## config.mk

```make
export PLATFORM = ihp-sg13g2
export DESIGN_NAME = microroc_sc_serializer
export DESIGN_NICKNAME = d
export VERILOG_FILES = /design/src/rtl/microroc_sc_pkg.sv /design/src/rtl/microroc_sc_serializer_sr_clock_generator.sv /design/src/rtl/microroc_sc_serializer.sv
export SDC_FILE = /design/constraint.sdc
export NUM_CORES = 2
export LEC_CHECK = 0
export ABC_AREA = 1
export BUFFER_PORTS_ARGS = -buffer_cell sg13g2_buf_2
export CAP_MARGIN = 20
export CORE_MARGIN = 25
export CORE_UTILIZATION = 54
export DETAILED_ROUTE_END_ITERATION = 10
export GPL_TIMING_DRIVEN = 0
export PLACE_DENSITY = 0.79
export REMOVE_ABC_BUFFERS = 1
export SETUP_SLACK_MARGIN = 0.3
export SYNTH_ARGS = -nofsm -noshare
export SYNTH_HDL_FRONTEND = slang
export SYNTH_SLANG_ARGS = --single-unit
export TNS_END_PERCENT = 1
```

## constraint.sdc

```tcl
create_clock -name Clk -period 25.1 [get_ports Clk]
set_input_delay 5.02 -clock Clk [delete_from_list [all_inputs] [get_ports Clk]]
set_output_delay 5.02 -clock Clk [all_outputs]
set_load 0.005 [all_outputs]
```

## src/rtl/microroc_sc_pkg.sv

```systemverilog
// MICROROC slow-control serializer: shared states, defaults and helpers.
// Imported by the serializer top and its shift-clock generator.
package microroc_sc_pkg;

  localparam int SC_BITS_DEF     = 592;
  localparam int RS_BITS_DEF     = 64;
  localparam int ASIC_NUMBER_DEF = 4;
  localparam int CLK_DIV_DEF     = 4;
  localparam int RST_CYCLES_DEF  = 8;
  localparam int CHIPID_LSB_DEF  = 8;

  localparam logic [2:0] ST_IDLE  = 3'd0;
  localparam logic [2:0] ST_CLEAR = 3'd1;
  localparam logic [2:0] ST_SHIFT = 3'd2;
  localparam logic [2:0] ST_END   = 3'd3;
  localparam logic [2:0] ST_DONE  = 3'd4;

  function automatic int max2(input int a, input int b);
    return (a > b) ? a : b;
  endfunction

  function automatic int wbits(input int v);
    return (v < 2) ? 1 : $clog2(v);
  endfunction

endpackage

```

## src/rtl/microroc_sc_serializer_sr_clock_generator.sv

```systemverilog
// Shift-clock phase generator: CLK_DIV cycles low, CLK_DIV cycles high,
// with a strobe on the final cycle of each high phase.
module sr_clock_generator
  import microroc_sc_pkg::*;
#(
  parameter int CLK_DIV = CLK_DIV_DEF
) (
  input  logic clk,
  input  logic reset,
  input  logic enable,
  output logic sr_ck,
  output logic bit_adv
);

  localparam int CW = wbits(CLK_DIV);
  localparam logic [CW-1:0] LAST = CW'(CLK_DIV - 1);

  logic [CW-1:0] cnt;
  logic          phase_end;

  assign phase_end = enable && (cnt == LAST);
  assign bit_adv   = phase_end && sr_ck;

  always_ff @(posedge clk or posedge reset) begin
    if (reset) begin
      cnt   <= '0;
      sr_ck <= 1'b0;
    end else if (!enable) begin
      cnt   <= '0;
      sr_ck <= 1'b0;
    end else if (phase_end) begin
      cnt   <= '0;
      sr_ck <= ~sr_ck;
    end else begin
      cnt   <= cnt + 1'b1;
    end
  end

endmodule

```

## src/rtl/microroc_sc_serializer.sv

```systemverilog
// Loads slow-control or read-scope images into a daisy-chained ASIC string,
// inserting a per-ASIC ChipID into each slow-control copy.
module microroc_sc_serializer
  import microroc_sc_pkg::*;
#(
  parameter int SC_BITS     = SC_BITS_DEF,
  parameter int RS_BITS     = RS_BITS_DEF,
  parameter int ASIC_NUMBER = ASIC_NUMBER_DEF,
  parameter int CLK_DIV     = CLK_DIV_DEF,
  parameter int RST_CYCLES  = RST_CYCLES_DEF,
  parameter int CHIPID_LSB  = CHIPID_LSB_DEF
) (
  input  logic               Clk,
  input  logic               reset,
  input  logic               LoadStart,
  input  logic               SlowOrReadScopeSelect,
  input  logic [SC_BITS-1:0] SlowControlVector,
  input  logic [RS_BITS-1:0] ReadScopeVector,
  input  logic [7:0]         ChipIdBase,
  output logic               SrIn,
  output logic               SrCk,
  output logic               SrRstb,
  output logic               SelectSlowControl,
  output logic               Busy,
  output logic               LoadDone
);

  localparam int MAXB = max2(SC_BITS, RS_BITS);
  localparam int PW   = wbits(MAXB);
  localparam int BW   = $clog2(ASIC_NUMBER * SC_BITS + 1);
  localparam int TW   = wbits(max2(RST_CYCLES, CLK_DIV));

  localparam logic [PW-1:0] SC_LAST  = PW'(SC_BITS - 1);
  localparam logic [PW-1:0] RS_LAST  = PW'(RS_BITS - 1);
  localparam logic [BW-1:0] N_SC     = BW'(ASIC_NUMBER * SC_BITS);
  localparam logic [BW-1:0] N_RS     = BW'(ASIC_NUMBER * RS_BITS);
  localparam logic [TW-1:0] CLR_LAST = TW'(RST_CYCLES - 1);
  localparam logic [TW-1:0] END_LAST = TW'(CLK_DIV - 1);
  localparam logic [7:0]    TOP_OFS  = 8'(ASIC_NUMBER - 1);

  // Left-aligned copy image so the next bit is always the MSB.
  function automatic logic [MAXB-1:0] build(
    input logic               m,
    input logic [SC_BITS-1:0] sc,
    input logic [RS_BITS-1:0] rs,
    input logic [7:0]         id
  );
    logic [SC_BITS-1:0] s;
    logic [MAXB-1:0]    r;
    s = sc;
    s[CHIPID_LSB +: 8] = id;
    r = '0;
    if (m) r[MAXB-1 -: SC_BITS] = s;
    else   r[MAXB-1 -: RS_BITS] = rs;
    return r;
  endfunction

  logic [2:0]         state;
  logic               mode;
  logic [SC_BITS-1:0] sc_sh;
  logic [RS_BITS-1:0] rs_sh;
  logic [7:0]         chip;
  logic [MAXB-1:0]    wk;
  logic [PW-1:0]      pos;
  logic [BW-1:0]      bcnt;
  logic [TW-1:0]      tmr;
  logic               sr_in;

  logic               shift_en;
  logic               bit_adv;
  logic [BW-1:0]      n_last;
  logic [7:0]         chip_nx;
  logic [7:0]         chip_first;
  logic [7:0]         chip_step;
  logic [PW-1:0]      pos_step;
  logic [MAXB-1:0]    wk_step;

  assign shift_en   = (state == ST_SHIFT);
  assign n_last     = mode ? (N_SC - 1'b1) : (N_RS - 1'b1);
  assign chip_first = ChipIdBase + TOP_OFS;

  sr_clock_generator #(
    .CLK_DIV(CLK_DIV)
  ) u_srck (
    .clk    (Clk),
    .reset  (reset),
    .enable (shift_en),
    .sr_ck  (SrCk),
    .bit_adv(bit_adv)
  );

  // Copy boundary: rebuild the image for the next ASIC down the chain.
  always_comb begin
    chip_nx   = chip - 8'd1;
    wk_step   = wk << 1;
    pos_step  = pos - 1'b1;
    chip_step = chip;
    if (pos == '0) begin
      wk_step   = build(mode, sc_sh, rs_sh, chip_nx);
      pos_step  = mode ? SC_LAST : RS_LAST;
      chip_step = chip_nx;
    end
  end

  always_ff @(posedge Clk or posedge reset) begin
    if (reset) begin
      state <= ST_IDLE;
      mode  <= 1'b0;
      sc_sh <= '0;
      rs_sh <= '0;
      chip  <= '0;
      wk    <= '0;
      pos   <= '0;
      bcnt  <= '0;
      tmr   <= '0;
      sr_in <= 1'b0;
    end else begin
      unique case (state)
        ST_IDLE: begin
          if (LoadStart) begin
            state <= ST_CLEAR;
            mode  <= SlowOrReadScopeSelect;
            sc_sh <= SlowControlVector;
            rs_sh <= ReadScopeVector;
            chip  <= chip_first;
            wk    <= build(SlowOrReadScopeSelect,
                           SlowControlVector,
                           ReadScopeVector,
                           chip_first);
            pos   <= SlowOrReadScopeSelect ? SC_LAST : RS_LAST;
            bcnt  <= '0;
            tmr   <= '0;
          end
        end
        ST_CLEAR: begin
          if (tmr == CLR_LAST) begin
            state <= ST_SHIFT;
            tmr   <= '0;
            sr_in <= wk[MAXB-1];
            wk    <= wk_step;
            pos   <= pos_step;
            chip  <= chip_step;
          end else begin
            tmr <= tmr + 1'b1;
          end
        end
        ST_SHIFT: begin
          if (bit_adv) begin
            if (bcnt == n_last) begin
              state <= ST_END;
              sr_in <= 1'b0;
            end else begin
              bcnt  <= bcnt + 1'b1;
              sr_in <= wk[MAXB-1];
              wk    <= wk_step;
              pos   <= pos_step;
              chip  <= chip_step;
            end
          end
        end
        ST_END: begin
          if (tmr == END_LAST) begin
            state <= ST_DONE;
            tmr   <= '0;
          end else begin
            tmr <= tmr + 1'b1;
          end
        end
        ST_DONE: state <= ST_IDLE;
        default: state <= ST_IDLE;
      endcase
    end
  end

  assign SrIn              = sr_in;
  assign SrRstb            = (state != ST_CLEAR);
  assign SelectSlowControl = mode;
  assign LoadDone          = (state == ST_DONE);
  assign Busy              = (state == ST_CLEAR) ||
                             (state == ST_SHIFT) ||
                             (state == ST_END);

endmodule

```

== Word-level counts from Yosys, hierarchy flattened ==
Cells that the tools add are included.

* Register bits: 1289
* Output and inout port bits: 6
* Word-level logic and storage cells: 98

* Add/subtract/negate cells: 6
* Equality and inequality tests: 16
* Mux-type cells: 47
* Bitwise gates (word level): 1
* Reduce and logical (&&, ||, !) cells: 16

{| class="wikitable"
|+ Operators with widths
! kind !! count
|-
| 2-to-1 mux 592 bit || 5
|-
| one-hot mux 592 bit (3 select lines) || 1
|-
| 2-to-1 mux 528 bit || 2
|-
| 2-to-1 mux 64 bit || 2
|-
| 2-to-1 mux 10 bit || 7
|-
| 2-to-1 mux 12 bit || 4
|-
| 2-to-1 mux 8 bit || 5
|-
| one-hot mux 10 bit (3 select lines) || 1
|-
| 2-to-1 mux 3 bit || 8
|-
| one-hot mux 12 bit (2 select lines) || 1
|-
| one-hot mux 8 bit (3 select lines) || 1
|-
| != test 2 bit (second input constant) || 7
|-
| adder 12 x 1 -> 12 bit (second input constant) || 1
|-
| == test 12 bit || 1
|-
| one-hot mux 3 bit (4 select lines) || 1
|-
| logical NOT 10 bit || 1
|-
| AND reduction 5 bit || 2
|-
| subtractor 10 x 1 -> 10 bit (second input constant) || 1
|-
| == test 3 x 2 -> 1 bit (second input constant) || 3
|-
| one-hot mux 3 bit (3 select lines) || 1
|-
| adder 8 x 2 -> 8 bit (second input constant) || 1
|-
| subtractor 8 x 1 -> 8 bit (second input constant) || 1
|-
| == test 3 bit (second input constant) || 2
|-
| nonzero test 3 bit || 2
|-
| other kinds (16) || 25
|}

== Longest topological paths before layout ==
* Depth after elaboration: 6
* Gate-level depth with buffers: 17

== By module ==
Synthesis repeated with hierarchy kept, for this count alone.

* Cells, all modules: 8260
* Area, all modules: 122372.5 um2

{| class="wikitable"
|+ Modules (own cells, without submodules)
! module !! instances !! cells each !! area an instance (um2)
|-
| microroc_sc_serializer || 1 || 8244 || 122113.1
|-
| sr_clock_generator || 1 || 16 || 259.5
|}

== Worst setup path before layout ==
No wires, ideal clock.

* Path type: input to register
* Start point: in LoadStart
* End point: reg wk[42]
* Arrival time: 5874 ps
* Required time: 24981 ps
* Slack: 19108 ps
* Cell stages on the path: 13
* Buffers on the path: 4
* Cells stage by stage: inv_1 > nand3_1 > nand3_1 > nor2b_2 > nand2_2 > buf_8 > inv_8 > buf_16 > buf_16 > buf_8 > nand3_1 > nor2_2 > nor2_2

* Longest elaborated chain between the ends: 2

{| class="wikitable"
|+ Ends and longest elaborated chain
! what !! line !! text
|-
| from (decl) || microroc_sc_serializer.sv:15 || <nowiki>input logic LoadStart,</nowiki>
|-
| != test 2 bit (no source line) || n/a ||
|-
| AND reduction 5 bit (no source line) || n/a ||
|-
| to (signal assigned) || microroc_sc_serializer.sv:126 || <nowiki>wk <= build(SlowOrReadScopeSelect,</nowiki>
|-
| to (signal assigned) || microroc_sc_serializer.sv:140 || <nowiki>wk <= wk_step;</nowiki>
|-
| to (signal assigned) || microroc_sc_serializer.sv:155 || <nowiki>wk <= wk_step;</nowiki>
|-
| to (decl) || microroc_sc_serializer.sv:63 || <nowiki>logic [MAXB-1:0] wk;</nowiki>
|}

Every way passes these cells.
A chain may end at the register's enable or synchronous reset.

== Worst setup path after layout ==
* Start point: in LoadStart
* End point: reg wk[216]

The elaborated chain is that of the path after synthesis.

==> results.md <==
* H-tree Lvls at 5
* # placed instances at between 8000 and 9000
* Post-synth cell types at 30
* DRT iter0 DRCs at 4030
* Static Leak at 6470 nW
* Post-CTS Resized at 0
* Seq cells post-synth at about 1300
* Syn. warnings at 1
* CTS Hold Bufs at 0
* Pre-Repair DR Iteration Count at 5
* Routability cong. at between 0.5 and 0.6
* Final Setup Violations at 0
* Largest net degree at the start of global routing at 17
* Final instance area at between 100000 and 150000 um2
* Ports at around 670
* XOR/XNOR share of the synthesized area at 0.131%
* CTS tree: done
* Worst-path clk slew at 30 ps
* Fmax at between 100 and 150 MHz
* Core ar. at around 220000 um2
* Period utilization at 30.4%
* # Post-CTS Setup Buffers at 0
* Hpwl dp at around 240000 um
* Failing checks: max-fanout violations
* Vias in the first global route at slightly below 60000
* Hold Fails Final Rpt at 0
* Slew Limit Fails at 0
* Total grt overflow at 0
* Combinational power share at between 30% and 40%
* Reg2reg setup slack at approximately 20000 ps
* Syn Area/Cell at roughly 16 um2
* Die height at 524 um
* WS Path Type: primary input to flip-flop
* Maximum clock insertion buffer count at 4
* Metal4 WL at roughly 18000 um
* Reg-to-reg critical path endpoint: wk[214]
* Layout Skew at 15.3 ps
* Maximum fanout along the worst path at 8
* Max-Cap Viols at 0
* Crit path DAT at approximately 7900 ps
* Worst hold path class: flip-flop to flip-flop
* Power share of the clock group at between 10% and 20%
* Complex-gate fraction of the synthesized area at under 10%
* Fin cells at ~8700
* Relative slew slack at about four fifths
* Dpl cell area at between 100000 and 150000 um2
* CP Launch Point: LoadStart
* TritonCTS Buffers at 210
* Maximum VDD drop at approximately 1500 uV
* Die area at about 270000 um2
* ANT nets after route at 0
* Status: finished, violations left
* R2r worst-path depth at 23
* Max-fanout violation count at 1
* Reg-to-Reg Start: state[1]
* WL final at 312000 um
* Worst slew pin tran at 520 ps
* Post-DR vias/cell at approximately 6.6
* Setup crit end: wk[216]
* WL/cell at 35.6 um
* Vias at between 50000 and 60000
* Initial antenna violation count at 4
* GRT Util Overall at between 10% and 20%
* I/O Buffers at 665
* DR DRC count at 0
* Initial Util at a little over half
* Final net count at between 9000 and 10000
* Simple-Gate Fraction of Synth Area at between 20% and 30%
* Flop pwr share at a little under half
* Cell Int Power at around 0.0066 W
* Sequential fraction of the synthesis area at between 50% and 60%
* Post-synthesis mux area share at between 5 and 6%
* PwrDens at ~70 nW/um2
* Syn Std Cell Area at roughly 120000 um2
* Tot Pwr at 0.00945 W
* Sw frac at a little under a third
* Root buffer cell: buf_16
* Setup crit start kind: primary input
* Combinational family with the most area after synthesis: simple AND/OR/NAND/NOR gates
* First-pass GRT wire length at between 400000 and 500000 um
* Synthesis-to-finish area growth at 11.6%
* Die width at ~520 um
* Min Clock Period, post-route at between 7000 and 8000 ps
* Setup crit end kind: flip-flop
* Layout Utilization at between 60% and 70%
* Layout cell share with drive strength beyond 1 at ~18%
* Post-Syn Instances at ~7400
* Worst path required time at ~25000 ps
* Switch Pwr at ~0.0029 W
* RSZ-0062 raised after global routing: false
* TritonCTS Sinks at between 1000 and 1500
* Hold WS at around 270 ps
* WL Metal2 at between 100000 and 150000 um
* Tap cells at 0
* Clock latency on the worst-skew pair at approximately 430 ps
* Cell row count at around 130
* Metal3 wire len at between 100000 and 150000 um
-- power groups by stage --
stage / Sequential (W) / Clock [W] / Combinational (W)
floorplan: 0.00471 / 0 / 0.00363
global placement: 0.00493 / 0 / 0.00582
detailed placement: 0.00450 / 0 / 0.00301
CTS: 0.00448 / 0.00187 / 0.00305
global route: 0.00454 / 0.00194 / 0.00339
finish: 0.00449 / 0.00188 / 0.00308
-- worst min-delay path by stage --
stage,cells after the start,slack (ps),startpoint,endpoint
2_1_floorplan,1,250,u_srck.cnt[0],u_srck.cnt[0]
3_3_place_gp,1,260,u_srck.cnt[0],u_srck.cnt[0]
3_5_place_dp,1,270,u_srck.cnt[0],u_srck.cnt[0]
5_1_grt,1,290,u_srck.cnt[0],u_srck.cnt[0]
4_1_cts,2,220,sc_sh[541],wk[541]
6_report,1,270,u_srck.cnt[0],u_srck.cnt[0]
-- final cells by class --
cell class / instances / area (um2)
inverters: 343 / 1900
flip-flops and latches: 1281 / 62800
clock buffers: 212 / 9620
multi-input cells: 5197 / 47700
repair buffers: 1709 / 13600
clock inverters: 1 / 5.44
fillers: 11201 / 88300
diodes: 1 / 5.44
-- cell usage in the layout (no fill, tap or decap), drive strengths merged --
cell type / count
buf: 1921
nor2: 1729
nand2: 1388
dfrbpq: 1281
nand3: 737
a21oi: 506
mux2: 357
inv: 344
a22oi: 223
nor2b: 113
o21ai: 61
nor3: 48
nand2b: 12
xnor2: 8
nand4: 7
a21o: 3
xor2: 3
antennanp: 1
nand3b: 1
and3: 1
-- Yosys cell counts --
| cell | count | area (um2) |
|---|---|---|
| nand2_1 | 1374 | 9970 |
| dfrbpq_1 | 1281 | 62800 |
| nor2_1 | 1090 | 7910 |
| nand3_1 | 737 | 6690 |
| nor2_2 | 639 | 6960 |
| a21oi_1 | 506 | 4590 |
| mux2_1 | 357 | 6480 |
| inv_1 | 337 | 1830 |
| a22oi_1 | 223 | 2420 |
| buf_1 | 212 | 1540 |
| buf_8 | 125 | 2950 |
| nor2b_1 | 93 | 844 |
| buf_2 | 76 | 689 |
| buf_4 | 71 | 1030 |
| buf_16 | 65 | 2950 |
| o21ai_1 | 61 | 553 |
| nor3_1 | 43 | 390 |
| nor2b_2 | 20 | 254 |
| nand2_2 | 14 | 152 |
| nand2b_1 | 12 | 109 |
| xnor2_1 | 8 | 116 |
| nand4_1 | 7 | 76.2 |
| nor3_2 | 5 | 81.6 |
| a21o_1 | 3 | 38.1 |
| inv_4 | 3 | 32.7 |
| xor2_1 | 3 | 43.5 |
| inv_2 | 2 | 14.5 |
| and3_1 | 1 | 12.7 |
| inv_8 | 1 | 18.1 |
| nand3b_1 | 1 | 12.7 |
-- cell families after synthesis --
logic type                count (synthesis)
DFF                                    1281
muxes                                   357
AOI/OAI and AO/OA                       793
xor gates and xnor gates                 11
and+or+nand+nor                        4036
buffers and inverters                   892
-- per-stage QoR --
step / worst slack [ps] / setup TNS (ps)
floorplan: -8580 / -3331960
global placement: -38630 / -
detailed placement: 17070 / 0
CTS: 17600 / 0
global route: 17400 / 0
finish: 17480 / 0
-- worst max-delay path, stage by stage --
cell     delay [ps]
buf_2            70
inv_1            50
nor2_1           80
nand2_1          70
buf_1           200
buf_1           280
buf_1           200
buf_1           150
buf_1           180
nor2_1           80
buf_1           420
buf_1           340
buf_1           290
buf_1           280
a22oi_1         170
nand2_1          70
-- layer usage --
| layer | global-route usage (%) | part of all wire (%) | vias up |
|---|---|---|---|
| Metal2 | 32.5 | 47 | 27662 |
| Metal4 | 0.876 | 5.9 | 58 |
| Metal3 | 24.2 | 47 | 2315 |
| Metal5 | 0 | 0.16 | - |
| Metal1 | - | - | 27680 |
-- registers in the layout, summed over array words and instances, names as in the netlist --
signal / count
wk: 592
bcnt: 12
rs_sh: 64
pos: 10
u_srck.sr_ck: 1
SrIn: 1
u_srck.cnt: 2
chip: 8
sc_sh: 584
tmr: 3
state: 3
SelectSlowControl: 1
No activity file was read; power rests on OpenSTA's default activity.
